[src/rtl/csr_access_arbiter.sv]
// csr_access_arbiter: shares the single CSR register port between the host
// AXI-lite bridge (requester 0) and the dataplane engine (requester 1).
// Round-robin grant, one transaction in flight, bounded wait for completion
// with an error response on timeout.
// Optional statistics counters are enabled by defining CSR_ARB_STATS_EN.
module csr_access_arbiter #(
    parameter int unsigned       ADDR_W   = 32,
    parameter int unsigned       DATA_W   = 32,
    parameter int unsigned       TIMEOUT  = 255,
    parameter logic [DATA_W-1:0] ERR_DATA = DATA_W'(32'hDEAD_BEEF)
) (
    input  logic                clk,
    input  logic                rst,
    input  logic [1:0]          req_valid,
    output logic [1:0]          req_ready,
    input  logic [1:0]          req_write,
    input  logic [2*ADDR_W-1:0] req_addr,
    input  logic [2*DATA_W-1:0] req_wdata,
    output logic [1:0]          rsp_valid,
    output logic [DATA_W-1:0]   rsp_rdata,
    output logic                rsp_err,
    output logic [ADDR_W-1:0]   waddr,
    output logic [DATA_W-1:0]   wdata,
    output logic                we,
    output logic [ADDR_W-1:0]   raddr,
    output logic                re,
    input  logic [DATA_W-1:0]   rdata,
    input  logic                rdone,
    input  logic                wdone
`ifdef CSR_ARB_STATS_EN
    ,
    output logic [15:0]         grant_cnt0,
    output logic [15:0]         grant_cnt1,
    output logic [15:0]         timeout_cnt
`endif
);

    localparam int unsigned CNT_W = (TIMEOUT > 1) ? $clog2(TIMEOUT + 1) : 1;
    localparam bit          TO_EN = (TIMEOUT != 0);

    typedef enum logic [1:0] {
        S_IDLE  = 2'd0,
        S_ISSUE = 2'd1,
        S_WAIT  = 2'd2,
        S_RESP  = 2'd3
    } state_t;

    state_t              state_q, state_d;
    logic                owner_q, owner_d;
    logic                write_q, write_d;
    logic                last_q, last_d;
    logic [ADDR_W-1:0]   addr_q, addr_d;
    logic [DATA_W-1:0]   wdata_q, wdata_d;
    logic [CNT_W-1:0]    cnt_q, cnt_d;
    logic                we_q, we_d;
    logic                re_q, re_d;
    logic [1:0]          rsp_valid_q, rsp_valid_d;
    logic [DATA_W-1:0]   rsp_rdata_q, rsp_rdata_d;
    logic                rsp_err_q, rsp_err_d;

    logic [1:0]          grant_c;
    logic                grant_wr_c;
    logic                done_match_c;
    logic                timeout_c;

    // Round-robin arbitration; only offered while idle and out of reset
    always_comb begin
        grant_c = 2'b00;
        if (state_q == S_IDLE && !rst) begin
            case (req_valid)
                2'b01:   grant_c = 2'b01;
                2'b10:   grant_c = 2'b10;
                2'b11:   grant_c = last_q ? 2'b01 : 2'b10;
                default: grant_c = 2'b00;
            endcase
        end
    end

    assign grant_wr_c   = grant_c[1] ? req_write[1] : req_write[0];
    assign done_match_c = write_q ? wdone : rdone;
    assign timeout_c    = TO_EN && (state_q == S_WAIT) && !done_match_c &&
                          (cnt_q == CNT_W'(TIMEOUT));

    // Next-state and registered-output logic
    always_comb begin
        state_d     = state_q;
        owner_d     = owner_q;
        write_d     = write_q;
        last_d      = last_q;
        addr_d      = addr_q;
        wdata_d     = wdata_q;
        cnt_d       = cnt_q;
        we_d        = 1'b0;
        re_d        = 1'b0;
        rsp_valid_d = 2'b00;
        rsp_rdata_d = '0;
        rsp_err_d   = 1'b0;
        case (state_q)
            S_IDLE: begin
                if (grant_c != 2'b00) begin
                    owner_d = grant_c[1];
                    write_d = grant_wr_c;
                    addr_d  = grant_c[1] ? req_addr[2*ADDR_W-1:ADDR_W]
                                         : req_addr[ADDR_W-1:0];
                    wdata_d = grant_c[1] ? req_wdata[2*DATA_W-1:DATA_W]
                                         : req_wdata[DATA_W-1:0];
                    last_d  = grant_c[1];
                    we_d    = grant_wr_c;
                    re_d    = !grant_wr_c;
                    state_d = S_ISSUE;
                end
            end
            S_ISSUE: begin
                cnt_d   = CNT_W'(1);
                state_d = S_WAIT;
                if (done_match_c) begin
                    state_d     = S_RESP;
                    rsp_valid_d = owner_q ? 2'b10 : 2'b01;
                    rsp_rdata_d = write_q ? '0 : rdata;
                end
            end
            S_WAIT: begin
                if (done_match_c) begin
                    state_d     = S_RESP;
                    rsp_valid_d = owner_q ? 2'b10 : 2'b01;
                    rsp_rdata_d = write_q ? '0 : rdata;
                end else if (timeout_c) begin
                    state_d     = S_RESP;
                    rsp_valid_d = owner_q ? 2'b10 : 2'b01;
                    rsp_rdata_d = write_q ? '0 : ERR_DATA;
                    rsp_err_d   = 1'b1;
                end else if (TO_EN) begin
                    cnt_d = cnt_q + CNT_W'(1);
                end
            end
            S_RESP: begin
                state_d = S_IDLE;
            end
            default: begin
                state_d = S_IDLE;
            end
        endcase
    end

    // State and output registers; reset aborts any transaction silently
    always_ff @(posedge clk) begin
        if (rst) begin
            state_q     <= S_IDLE;
            owner_q     <= 1'b0;
            write_q     <= 1'b0;
            last_q      <= 1'b1;
            addr_q      <= '0;
            wdata_q     <= '0;
            cnt_q       <= '0;
            we_q        <= 1'b0;
            re_q        <= 1'b0;
            rsp_valid_q <= 2'b00;
            rsp_rdata_q <= '0;
            rsp_err_q   <= 1'b0;
        end else begin
            state_q     <= state_d;
            owner_q     <= owner_d;
            write_q     <= write_d;
            last_q      <= last_d;
            addr_q      <= addr_d;
            wdata_q     <= wdata_d;
            cnt_q       <= cnt_d;
            we_q        <= we_d;
            re_q        <= re_d;
            rsp_valid_q <= rsp_valid_d;
            rsp_rdata_q <= rsp_rdata_d;
            rsp_err_q   <= rsp_err_d;
        end
    end

    assign req_ready = grant_c;
    assign waddr     = addr_q;
    assign raddr     = addr_q;
    assign wdata     = wdata_q;
    assign we        = we_q;
    assign re        = re_q;
    assign rsp_valid = rsp_valid_q;
    assign rsp_rdata = rsp_rdata_q;
    assign rsp_err   = rsp_err_q;

`ifdef CSR_ARB_STATS_EN
    logic [15:0] gcnt0_q, gcnt1_q, tocnt_q;

    // Saturating grant and timeout counters
    always_ff @(posedge clk) begin
        if (rst) begin
            gcnt0_q <= '0;
            gcnt1_q <= '0;
            tocnt_q <= '0;
        end else begin
            if (grant_c[0] && gcnt0_q != 16'hFFFF) gcnt0_q <= gcnt0_q + 16'd1;
            if (grant_c[1] && gcnt1_q != 16'hFFFF) gcnt1_q <= gcnt1_q + 16'd1;
            if (timeout_c && tocnt_q != 16'hFFFF)  tocnt_q <= tocnt_q + 16'd1;
        end
    end

    assign grant_cnt0  = gcnt0_q;
    assign grant_cnt1  = gcnt1_q;
    assign timeout_cnt = tocnt_q;
`endif

endmodule

[config.mk]
export PLATFORM = asap7
export DESIGN_NAME = csr_access_arbiter
export DESIGN_NICKNAME = d
export VERILOG_FILES = /design/src/rtl/csr_access_arbiter.sv
export SDC_FILE = /design/constraint.sdc
export NUM_CORES = 1
export LEC_CHECK = 0
export BUFFER_PORTS_ARGS = -buffer_cell BUFx2_ASAP7_75t_R
export CAP_MARGIN = 20
export CORE_ASPECT_RATIO = 1.25
export CORE_MARGIN = 1.2
export CORE_UTILIZATION = 48
export CORNER = TC
export DETAILED_ROUTE_END_ITERATION = 16
export PLACE_DENSITY = 0.82
export SLEW_MARGIN = 25
export SYNTH_ARGS = -nofsm -noshare
export SYNTH_HDL_FRONTEND = slang
export SYNTH_SLANG_ARGS = --single-unit
[constraint.sdc]
# times in ps, capacitances in fF
create_clock -name clk -period 340 [get_ports clk]
set_clock_uncertainty 5 [all_clocks]
set_input_delay 51 -clock clk [delete_from_list [all_inputs] [get_ports clk]]
set_output_delay 51 -clock clk [all_outputs]
set_load 1 [all_outputs]
==> results of run 1 <==
## timing repair
item / 4_1_cts / 5_1_grt
pin swaps: 0 / 1
hold buffers: 91 / 12
setup endpoints to repair: 2 / 2
endpoints found under the hold margin: 83 / 12
setup buffers: 0 / 1
cloned: 0 / 1
resized for setup: 4 / 5
## synthesized netlist by cell type
library cell and n:
OR5x1 1, OA211x2 68, INVx1 115, AND4x1 2
OA21x2 28, OR3x1 7, AOI21x1 3, BUFx6f 2
NAND2x1 8, DFFHQNx1 114, AO21x1 5, BUFx2 82
NOR2x1 70, BUFx3 3, INVx2 1, OR4x2 2
AND3x1 41, OR2x2 2, OR2x4 1, AO32x1 2
AND2x2 5, NAND3x1 2, AND5x2 1, AO221x1 64
OAI21x1 2, AOI211x1 1, OR4x1 3, AOI221x1 1
NOR2x2 1
## routing by layer
| metal | vias up | part of all wire |
|---|---|---|
| M7 | - | 0 |
| M6 | 0 | 0 |
| M5 | 2 | 0.10 |
| M4 | 224 | 0.15 |
| M3 | 742 | 0.44 |
| M2 | 3684 | 0.31 |
| M1 | 2877 | - |
## final cells by class
| class | instances | area [um2] |
|---|---|---|
| Tap cell | 104 | 3.033 |
| Timing Repair Buffer | 424 | 31.81 |
| Clock buffer | 26 | 4.855 |
| Multi-Input combinational cell | 320 | 35.20 |
| Sequential cell | 114 | 33.26 |
| Clock inverter | 5 | 0.4228 |
| Fill cell | 754 | 47.82 |
| Inverter | 116 | 5.088 |
## logic make-up after synthesis
kind of cell           share of synthesized area
buffers and inverters                     0.1453
AOI/OAI and AO/OA                         0.2720
and+or+nand+nor                           0.1672
DFF                                       0.4156
## worst max path at each step
stage,startpoint,slack [ps],endpoint,cells past startpoint
finish,last_q,10,req_ready[0],4
global route,last_q,-0.2,req_ready[0],4
CTS,last_q,2,req_ready[0],4
detailed placement,cnt_q[2],14,rsp_rdata[11],5
global placement,cnt_q[2],15,rsp_rdata[16],5
floorplan,cnt_q[3],35,rsp_rdata[16],6
## power groups by stage
| stage | logic (mW) | registers (mW) | clock network (mW) |
|---|---|---|---|
| after floorplan | 0.251 | 0.506 | 0 |
| after global placement | 0.338 | 0.511 | 0 |
| after detailed placement | 0.340 | 0.510 | 0 |
| final | 0.370 | 0.500 | 0.463 |
| after CTS | 0.362 | 0.500 | 0.466 |
| after global routing | 0.388 | 0.502 | 0.479 |
## flip-flops by register name (all words and copies together) (netlist names), 2 cells and up
| name | flops |
|---|---|
| cnt_q | 8 |
| rsp_valid | 2 |
| rsp_rdata | 32 |
| state_q | 2 |
| wdata | 32 |
| raddr | 32 |
## critical path, cell delays in order (launching register included)
cell and delay (ps):
DFFHQNx1 59, NAND2x1 20, AND5x2 53, BUFx16f 30, BUFx6f 22
==> summary.txt, run 1 <==
Outcome: complete, no violations
Sw power: 367.3 uW
Die H: 16.83 um
Number of DRC markers in iteration 0: 266
Clock Latency Late Sink: 83 ps
Placed Area: 100.3 um2
FF-to-FF setup slack: 11 ps
Mapped cell area: 79.99 um2
Final hold vios: 0
Num CTS Buffers: 17
Final setup vio count: 0
H-tree depth: 4
Startpoint Class: flip-flop
Row cnt: 52
Setup crit end kind: output port
Fin crit share: 0.9714
CP max FO: 23
Buffer depth of the longest clock path: 2
Clock network fraction of total power: 0.347
HP Start: req_valid[1]
Sequential element share of the synthesized area: 0.4156
Via-to-Cell Ratio: 6.789
Vias in the first global route: 6932
Sink Count: 114
Pwr Total: 1.333 mW
Initial Utilization: 0.4953
Residual DRC: 0
M3 wire length: 1009 um
Power share of the sequential group: 0.375
DIE AREA: 234.7 um2
Net Sw Frac: 0.2756
FF-to-FF Start: cnt_q[2]
Diodes inserted: 0
CP arrival: 274 ps
M3 GRT Util: 0.2037
Relative slew slack: 0.5869
Grt M4 use: 0.05798
Largest net degree at the start of global routing: 66
Area contributors post-synth: DFFHQNx1, AO221x1, OA211x2
Area delta synth->final: 42.11%
Final Util: 0.7039
Total track usage: 0.1133
Final Slew Violations: 0
Setup Slack @ Placement: 14.40 ps
Synth top area share: 0.4156
P_int: 965.5 uW
Hold endpoint: we
M2 Usage GRT: 0.2258
Hold path cells: 2
Worst EP required: 284 ps
Total grt overflow: 0
Crit path kind: flip-flop to output port
Dpl cells: 973
Yosys warning total: 1
Die width: 13.95 um
CTS tree: done
Routed wl M4: 342 um
PortBufs: 302
Register bit total from synthesis: 114
Total Nets Final: 1161
Clock-pin slew on the worst setup and hold paths: 14 ps
Library cells used by synthesis: 29
Synth Net Count: 805
Fmax: 3028 MHz
Part of the power in combinational logic: 0.277
Post-route ant nets: 0
Final wirelength: 2308 um
Routed length on M2: 714 um
Critical R2R Capture: rsp_rdata[21]
GR peak layer: M2
First-pass GRT wire length: 3391 um
Slew @ Worst Pin: 132.2 ps
Design Area, Final: 113.7 um2
Root Driver: BUFx4
# IOs: 303
Fin crit period: 330.3 ps
1st-pass router iterations: 4
Routed via count: 7529
DR WL/cell: 2.081 um
Worst setup margin: 9.707 ps
Min Hold Slack: 3.221 ps
R2R cell count: 5
Most frequent cells in the layout: BUFx2, INVx1, DFFHQNx1
DPL Wire Length: 1589 um
Gpl congestion: 0.5512
Maximum Capacitance Violations: 0
Setup TNS: 0 ps
Avg Cell Area, Syn: 0.1256 um2
Hold Path Class: input port to flip-flop
LEAKAGE: 105.0 nW
Core area: 161.5 um2
Commonest non-fill, non-tap cell in the layout: BUFx2
VDD IR max: 0.004139 V
Final std cells w/o fill: 1109
Share of layout cells above drive strength 1: 0.5642
Mapped Cells: 637
Area leader, netlist: DFFHQNx1
Pwr/cell area: 11730 mW/mm2
(Power assumes the default switching activity.)
==> run 2, diff against run 1 <==
--- a/config.mk
+++ b/config.mk
@@ -13,6 +13,7 @@
 export CORNER = TC
 export DETAILED_ROUTE_END_ITERATION = 16
 export PLACE_DENSITY = 0.82
+export REMOVE_ABC_BUFFERS = 1
 export SLEW_MARGIN = 25
 export SYNTH_ARGS = -nofsm -noshare
 export SYNTH_HDL_FRONTEND = slang
==> run 2 against run 1 <==
Wire length up 4.5%. Cell area increased by 0.50%. Global-route usage rose by 0.76 points. Sequential share of layout area shrank 0.15 points. Die area unchanged. Clock-buffer cell count fell by 1. Cell count increased by 0.99%. Register-to-register slack improved by 6 ps. Total power is 0.86% lower. Sequential cell count unchanged. Clock power fell by 4%. Hold slack improved by 0.24 ps.
==> summary.txt, run 2 (same netlist as run 1, synthesis figures left out) <==
Initial Utilization: 0.4953 (unchanged)
Sink Count: 114 (unchanged)
Clock Latency Late Sink: 82 ps (about the same)
Final hold vios: 0 (unchanged)
1st-pass router iterations: 5 (+1)
Final Slew Violations: 0 (unchanged)
Num CTS Buffers: 17 (unchanged)
Final setup vio count: 0 (unchanged)
Total grt overflow: 0 (unchanged)
Die width: 13.95 um (unchanged)
Final wirelength: 2412 um (+4.5%)
Pwr/cell area: 11570 mW/mm2 (-1.4%)
LEAKAGE: 105.8 nW (+0.77%)
Crit path kind: flip-flop to output port
Post-route ant nets: 0 (unchanged)
H-tree depth: 4 (unchanged)
Area delta synth->final: 42.82%
Die H: 16.83 um (unchanged)
Number of DRC markers in iteration 0: 273 (+2.6%)
Gpl congestion: 0.5901 (+7.1%)
Fin crit period: 329.1 ps (-1.171 ps)
Setup Slack @ Placement: 18.08 ps (+3.684 ps)
Dpl cells: 977 (+0.41%)
DPL Wire Length: 1650 um (+3.8%)
CP max FO: 17 (-26%)
DR WL/cell: 2.154 um (+3.5%)
Buffer depth of the longest clock path: 2 (unchanged)
Row cnt: 52 (unchanged)
Routed via count: 7616 (+1.2%)
Share of layout cells above drive strength 1: 0.5679 (+0.003734)
Pwr Total: 1.321 mW (-0.86%)
Vias in the first global route: 7123 (+2.8%)
VDD IR max: 0.004099 V (-0.97%)
Commonest non-fill, non-tap cell in the layout: BUFx2
# IOs: 303 (unchanged)
Fin crit share: 0.9680 (-0.003445)
Startpoint Class: flip-flop
Worst setup margin: 10.88 ps (+1.171 ps)
Final std cells w/o fill: 1120 (+0.99%)
Multi-input logic area: 35.18 um2 (about the same)
Fmax: 3038 MHz (+0.36%)
Maximum Capacitance Violations: 0 (unchanged)
Clock-pin slew on the worst setup and hold paths: 14 ps (about the same)
Diodes inserted: 0 (unchanged)
Slew @ Worst Pin: 133.0 ps (+0.7730 ps)
Hold Path Class: input port to flip-flop
CTS tree: done
Most frequent cells in the layout: BUFx2, INVx1, DFFHQNx1
Total Nets Final: 1172 (+0.95%)
PortBufs: 302 (unchanged)
Setup crit end kind: output port
Reg area: 33.26 um2 (unchanged)
First-pass GRT wire length: 3610 um (+6.5%)
Via-to-Cell Ratio: 6.800 (+0.16%)
Unrepaired setup endpoints after global routing: false
Root Driver: BUFx4
Min Hold Slack: 3.463 ps (+0.2420 ps)
Residual DRC: 0 (unchanged)
Worst EP required: 284 ps (about the same)
Outcome: complete, no violations
Final Util: 0.7074 (+0.003521)
CP arrival: 273 ps (about the same)
DIE AREA: 234.7 um2 (unchanged)
Relative slew slack: 0.5845 (-0.002415)
Core area: 161.5 um2 (unchanged)
Total track usage: 0.1210 (+0.007625)
Fillers: 730 (-3.2%)
Largest net degree at the start of global routing: 66 (unchanged)
==> run 2: cell count changes in the layout (fill, tap and decap cells not counted) <==
cell	delta
AND3x2	-1
BUFx8	+1
INVx3	+1
AND3x1	+1
BUFx2	+3
BUFx6f	-4
BUFx10	-2
BUFx4f	+2
BUFx3	+10
==> run 2: path summary, 6_finish.rpt <==
kind              slack [ps]  startpoint  cells past startpoint       endpoint
setup reg to reg          17    cnt_q[1]                      5  rsp_rdata[27]
hold reg to reg           50     owner_q                      1   rsp_valid[0]
hold / removal             3    rdata[6]                      3   rsp_rdata[6]
setup / recovery          11  state_q[1]                      3   req_ready[0]
==> run 2: layout make-up <==
| type | count | share of cell area |
|---|---|---|
| Sequential cell | 114 | 0.2911 |
| Timing Repair Buffer | 435 | 0.2855 |
| Clock inverter | 6 | 0.004340 |
| Clock buffer | 25 | 0.03995 |
| Multi-Input combinational cell | 320 | 0.3080 |
| Tap cell | 104 | 0.02655 |
| Inverter | 116 | 0.04454 |
==> run 2: worst max-delay path, stage by stage (launching register included) <==
cell	delay [ps]
DFFHQNx2	74
AND5x2	54
BUFx16f	30
BUFx4f	24
==> run 2: where the power goes <==
part	switching, mW	internal (mW)	total, mW
registers	0.0278	0.470	0.498
clock network	0.168	0.278	0.446
logic	0.175	0.202	0.377
==> run 2: through the flow <==
| stage | instance area [um2] | TNS [ps] |
|---|---|---|
| after CTS | 113.5 | 0 |
| final | 114.2 | 0 |
| after global placement | 100.5 | 0 |
| after global routing | 114.2 | 0 |
| after floorplan | 73.45 | -15953 |
| after detailed placement | 100.5 | 0 |
==> run 2: repair_timing <==
action                     4_1_cts  5_1_grt
hold buffers                   102        4
setup endpoints to repair        2        2
setup buffers                    2        2
resized for setup                4        2
cloned                           1        1
hold endpoints to repair        94        3
pin swaps                        0        3
==> run 2: per-layer routing <==
metal	routed length (um)	vias up	track usage	part of all wire
M7	0	-	0	0
M5	142	2	0.04768	0.059
M1	-	2899	-	-
M3	1080	851	0.2291	0.45
M4	441	148	0.06860	0.18
M2	747	3716	0.2500	0.31
M6	0	0	0	0
==> run 3, diff against run 2 <==
--- a/config.mk
+++ b/config.mk
@@ -13,6 +13,7 @@
 export CORNER = TC
 export DETAILED_ROUTE_END_ITERATION = 16
 export PLACE_DENSITY = 0.82
+export RECOVER_POWER = 100
 export REMOVE_ABC_BUFFERS = 1
 export SLEW_MARGIN = 25
 export SYNTH_ARGS = -nofsm -noshare
==> constraint.sdc (replaced) <==
# times in ps, capacitances in fF
create_clock -name clk -period 350 [get_ports clk]
set_clock_uncertainty 5 [all_clocks]
set_input_delay 52.5 -clock clk [delete_from_list [all_inputs] [get_ports clk]]
set_output_delay 52.5 -clock clk [all_outputs]
set_load 1 [all_outputs]
==> run 3 against run 2 <==
Setup slack improved by 0.87 ps. Core utilization increased by 0.20 points. Register-to-register slack improved by 9.9 ps. Clock power increased by 14%. Sequential share of layout area decreased by 0.082 points. Largest power group is now the clock network.
==> summary.txt, run 3 (same netlist as run 1, synthesis figures left out) <==
Post-route ant nets: 0 (unchanged)
Gpl congestion: 0.5879 (-0.37%)
Total grt overflow: 0 (unchanged)
Number of DRC markers in iteration 0: 278 (+1.8%)
CP max stage cell: DFFHQNx1
Via-to-Cell Ratio: 6.837 (+0.54%)
FF-to-FF Start: cnt_q[4]
CP arrival: 281 ps (+8 ps)
Initial Utilization: 0.4953 (unchanged)
VDD IR max: 0.005844 V (+43%)
R2R cell count: 5 (unchanged)
Sink Count: 114 (unchanged)
Fmax: 2956 MHz
Hold path cells: 3 (unchanged)
Outcome: complete, no violations
Die width: 13.95 um (unchanged)
Share of layout cells above drive strength 1: 0.5627 (-0.005164)
FF-to-FF setup slack: 27 ps (+10 ps)
Clock-pin slew on the worst setup and hold paths: 15 ps (about the same)
Setup crit end kind: output port
Vias in the first global route: 6839 (-4.0%)
# IOs: 303 (unchanged)
Setup Slack @ Placement: 26.55 ps (+8.466 ps)
Area delta synth->final: 43.22%
CTS tree: done
Buffer depth of the longest clock path: 2 (unchanged)
Design Area, Final: 114.6 um2 (+0.28%)
Placed Area: 100.3 um2 (-0.26%)
Min Hold Slack: 3.368 ps (-0.09550 ps)
Crit path kind: flip-flop to output port
First-pass GRT wire length: 3457 um (-4.2%)
DPL Wire Length: 1621 um (-1.7%)
Routed length on M2: 754 um (+0.94%)
1st-pass router iterations: 4 (-1)
Worst EP required: 293 ps (+9 ps)
Clock Latency Late Sink: 83 ps (about the same)
Relative slew slack: 0.4748 (-0.1097)
Slowest stage delay, CP: 55 ps (-19 ps)
Routed wl M4: 421 um (-4.5%)
CP max FO: 35 (+18)
LEAKAGE: 106.1 nW (+0.21%)
Critical R2R Capture: rsp_rdata[23]
Largest net degree at the start of global routing: 71 (+7.6%)
M3 wire length: 1030 um (-4.6%)
Buf+Inv Stages, Crit Path: 2 (unchanged)
Num CTS Buffers: 17 (unchanged)
Worst setup margin: 11.75 ps (+0.8686 ps)
Commonest non-fill, non-tap cell in the layout: BUFx2
Startpoint Class: flip-flop
Final hold vios: 0 (unchanged)
DIE AREA: 234.7 um2 (unchanged)
Slew @ Worst Pin: 168.1 ps (+35.10 ps)
H-tree depth: 4 (unchanged)
PortBufs: 302 (unchanged)
DR WL/cell: 2.132 um (-1.0%)
Core area: 161.5 um2 (unchanged)
Pwr Total: 1.351 mW (+2.2%)
Total track usage: 0.1151 (-0.005831)
Routed via count: 7575 (-0.54%)
Hold Path Class: input port to flip-flop
Cell family with most CP delay: simple AND/OR/NAND/NOR gates
Row cnt: 52 (unchanged)
Pwr/cell area: 11790 mW/mm2 (+1.9%)
Fin crit share: 0.9664
Root Driver: BUFx4
Total Nets Final: 1159 (-1.1%)
Final wirelength: 2362 um (-2.1%)
Cells along the critical path: NAND2x1 -> AND5x2 -> BUFx16f -> BUFx6f
Residual DRC: 0 (unchanged)
Maximum Capacitance Violations: 0 (unchanged)
Die H: 16.83 um (unchanged)
Final setup vio count: 0 (unchanged)
Hold endpoint: rsp_rdata[21]
Unrepaired setup endpoints after global routing: false
Most frequent cells in the layout: BUFx2, INVx1, DFFHQNx1
Diodes inserted: 0 (unchanged)
HP Start: rdata[21]
Final Slew Violations: 0 (unchanged)
Fin crit period: 338.3 ps
run 3: changes by cell type in the layout (fill, tap and decap cells not counted), sizes merged:
cell | before | now
CKINVDC | 0 | 2
BUF | 460 | 445
INV | 122 | 123
run 3: worst max path at each step:
stage	from	endpoint	slack, ps	cells past startpoint
CTS	last_q	req_ready[0]	2	4
global placement	cnt_q[4]	rsp_rdata[15]	28	5
finish	last_q	req_ready[0]	12	4
global route	state_q[1]	req_ready[1]	2	4
detailed placement	cnt_q[4]	rsp_rdata[23]	27	5
floorplan	rst	wdata[0]	-243	5
run 3: power breakdown:
part	internal (mW)	leakage [nW]	switching (mW)
clock	0.322	8.89	0.185
sequential	0.456	25.4	0.0270
combinational	0.192	71.8	0.168
run 3: cell type report:
class / instances / area, um2
clock buffers: 23 / 5.118
repair buffers: 422 / 31.55
well taps: 104 / 3.033
inverters: 116 / 5.088
fillers: 789 / 46.93
flip-flops and latches: 114 / 33.26
multi-input cells: 320 / 35.18
clock inverters: 9 / 1.327
run 3: stage by stage:
step / TNS, ps / cells / util
after floorplan: -15344 / 550 / -
after global placement: 0 / 974 / 0.6208
after detailed placement: 0 / 974 / 0.6208
after CTS: 0 / 1086 / 0.6984
after global routing: 0 / 1108 / 0.7094
final: 0 / 1108 / 0.7094
run 3: worst register-to-register path, stage delays in order (launching register included):
cell	delay, ps
DFFHQNx1	59
OR5x1	64
OR4x2	57
OR3x1	41
NOR2x2	43
OA21x2	41
run 3: repair_timing:
action                                 CTS  global route
setup endpoints to repair                2             1
resized for setup                        7             2
setup buffers                            0             2
hold buffers                            80            19
endpoints found under the hold margin   72            19
gates cloned                             0             1
run 3: routing by layer:
metal	up-vias	track usage	share of wire
M1	2874	-	-
M2	3752	0.2394	0.32
M3	794	0.2099	0.44
M4	151	0.06708	0.18
M5	2	0.05344	0.066
M6	2	0	0
M7	-	0	0
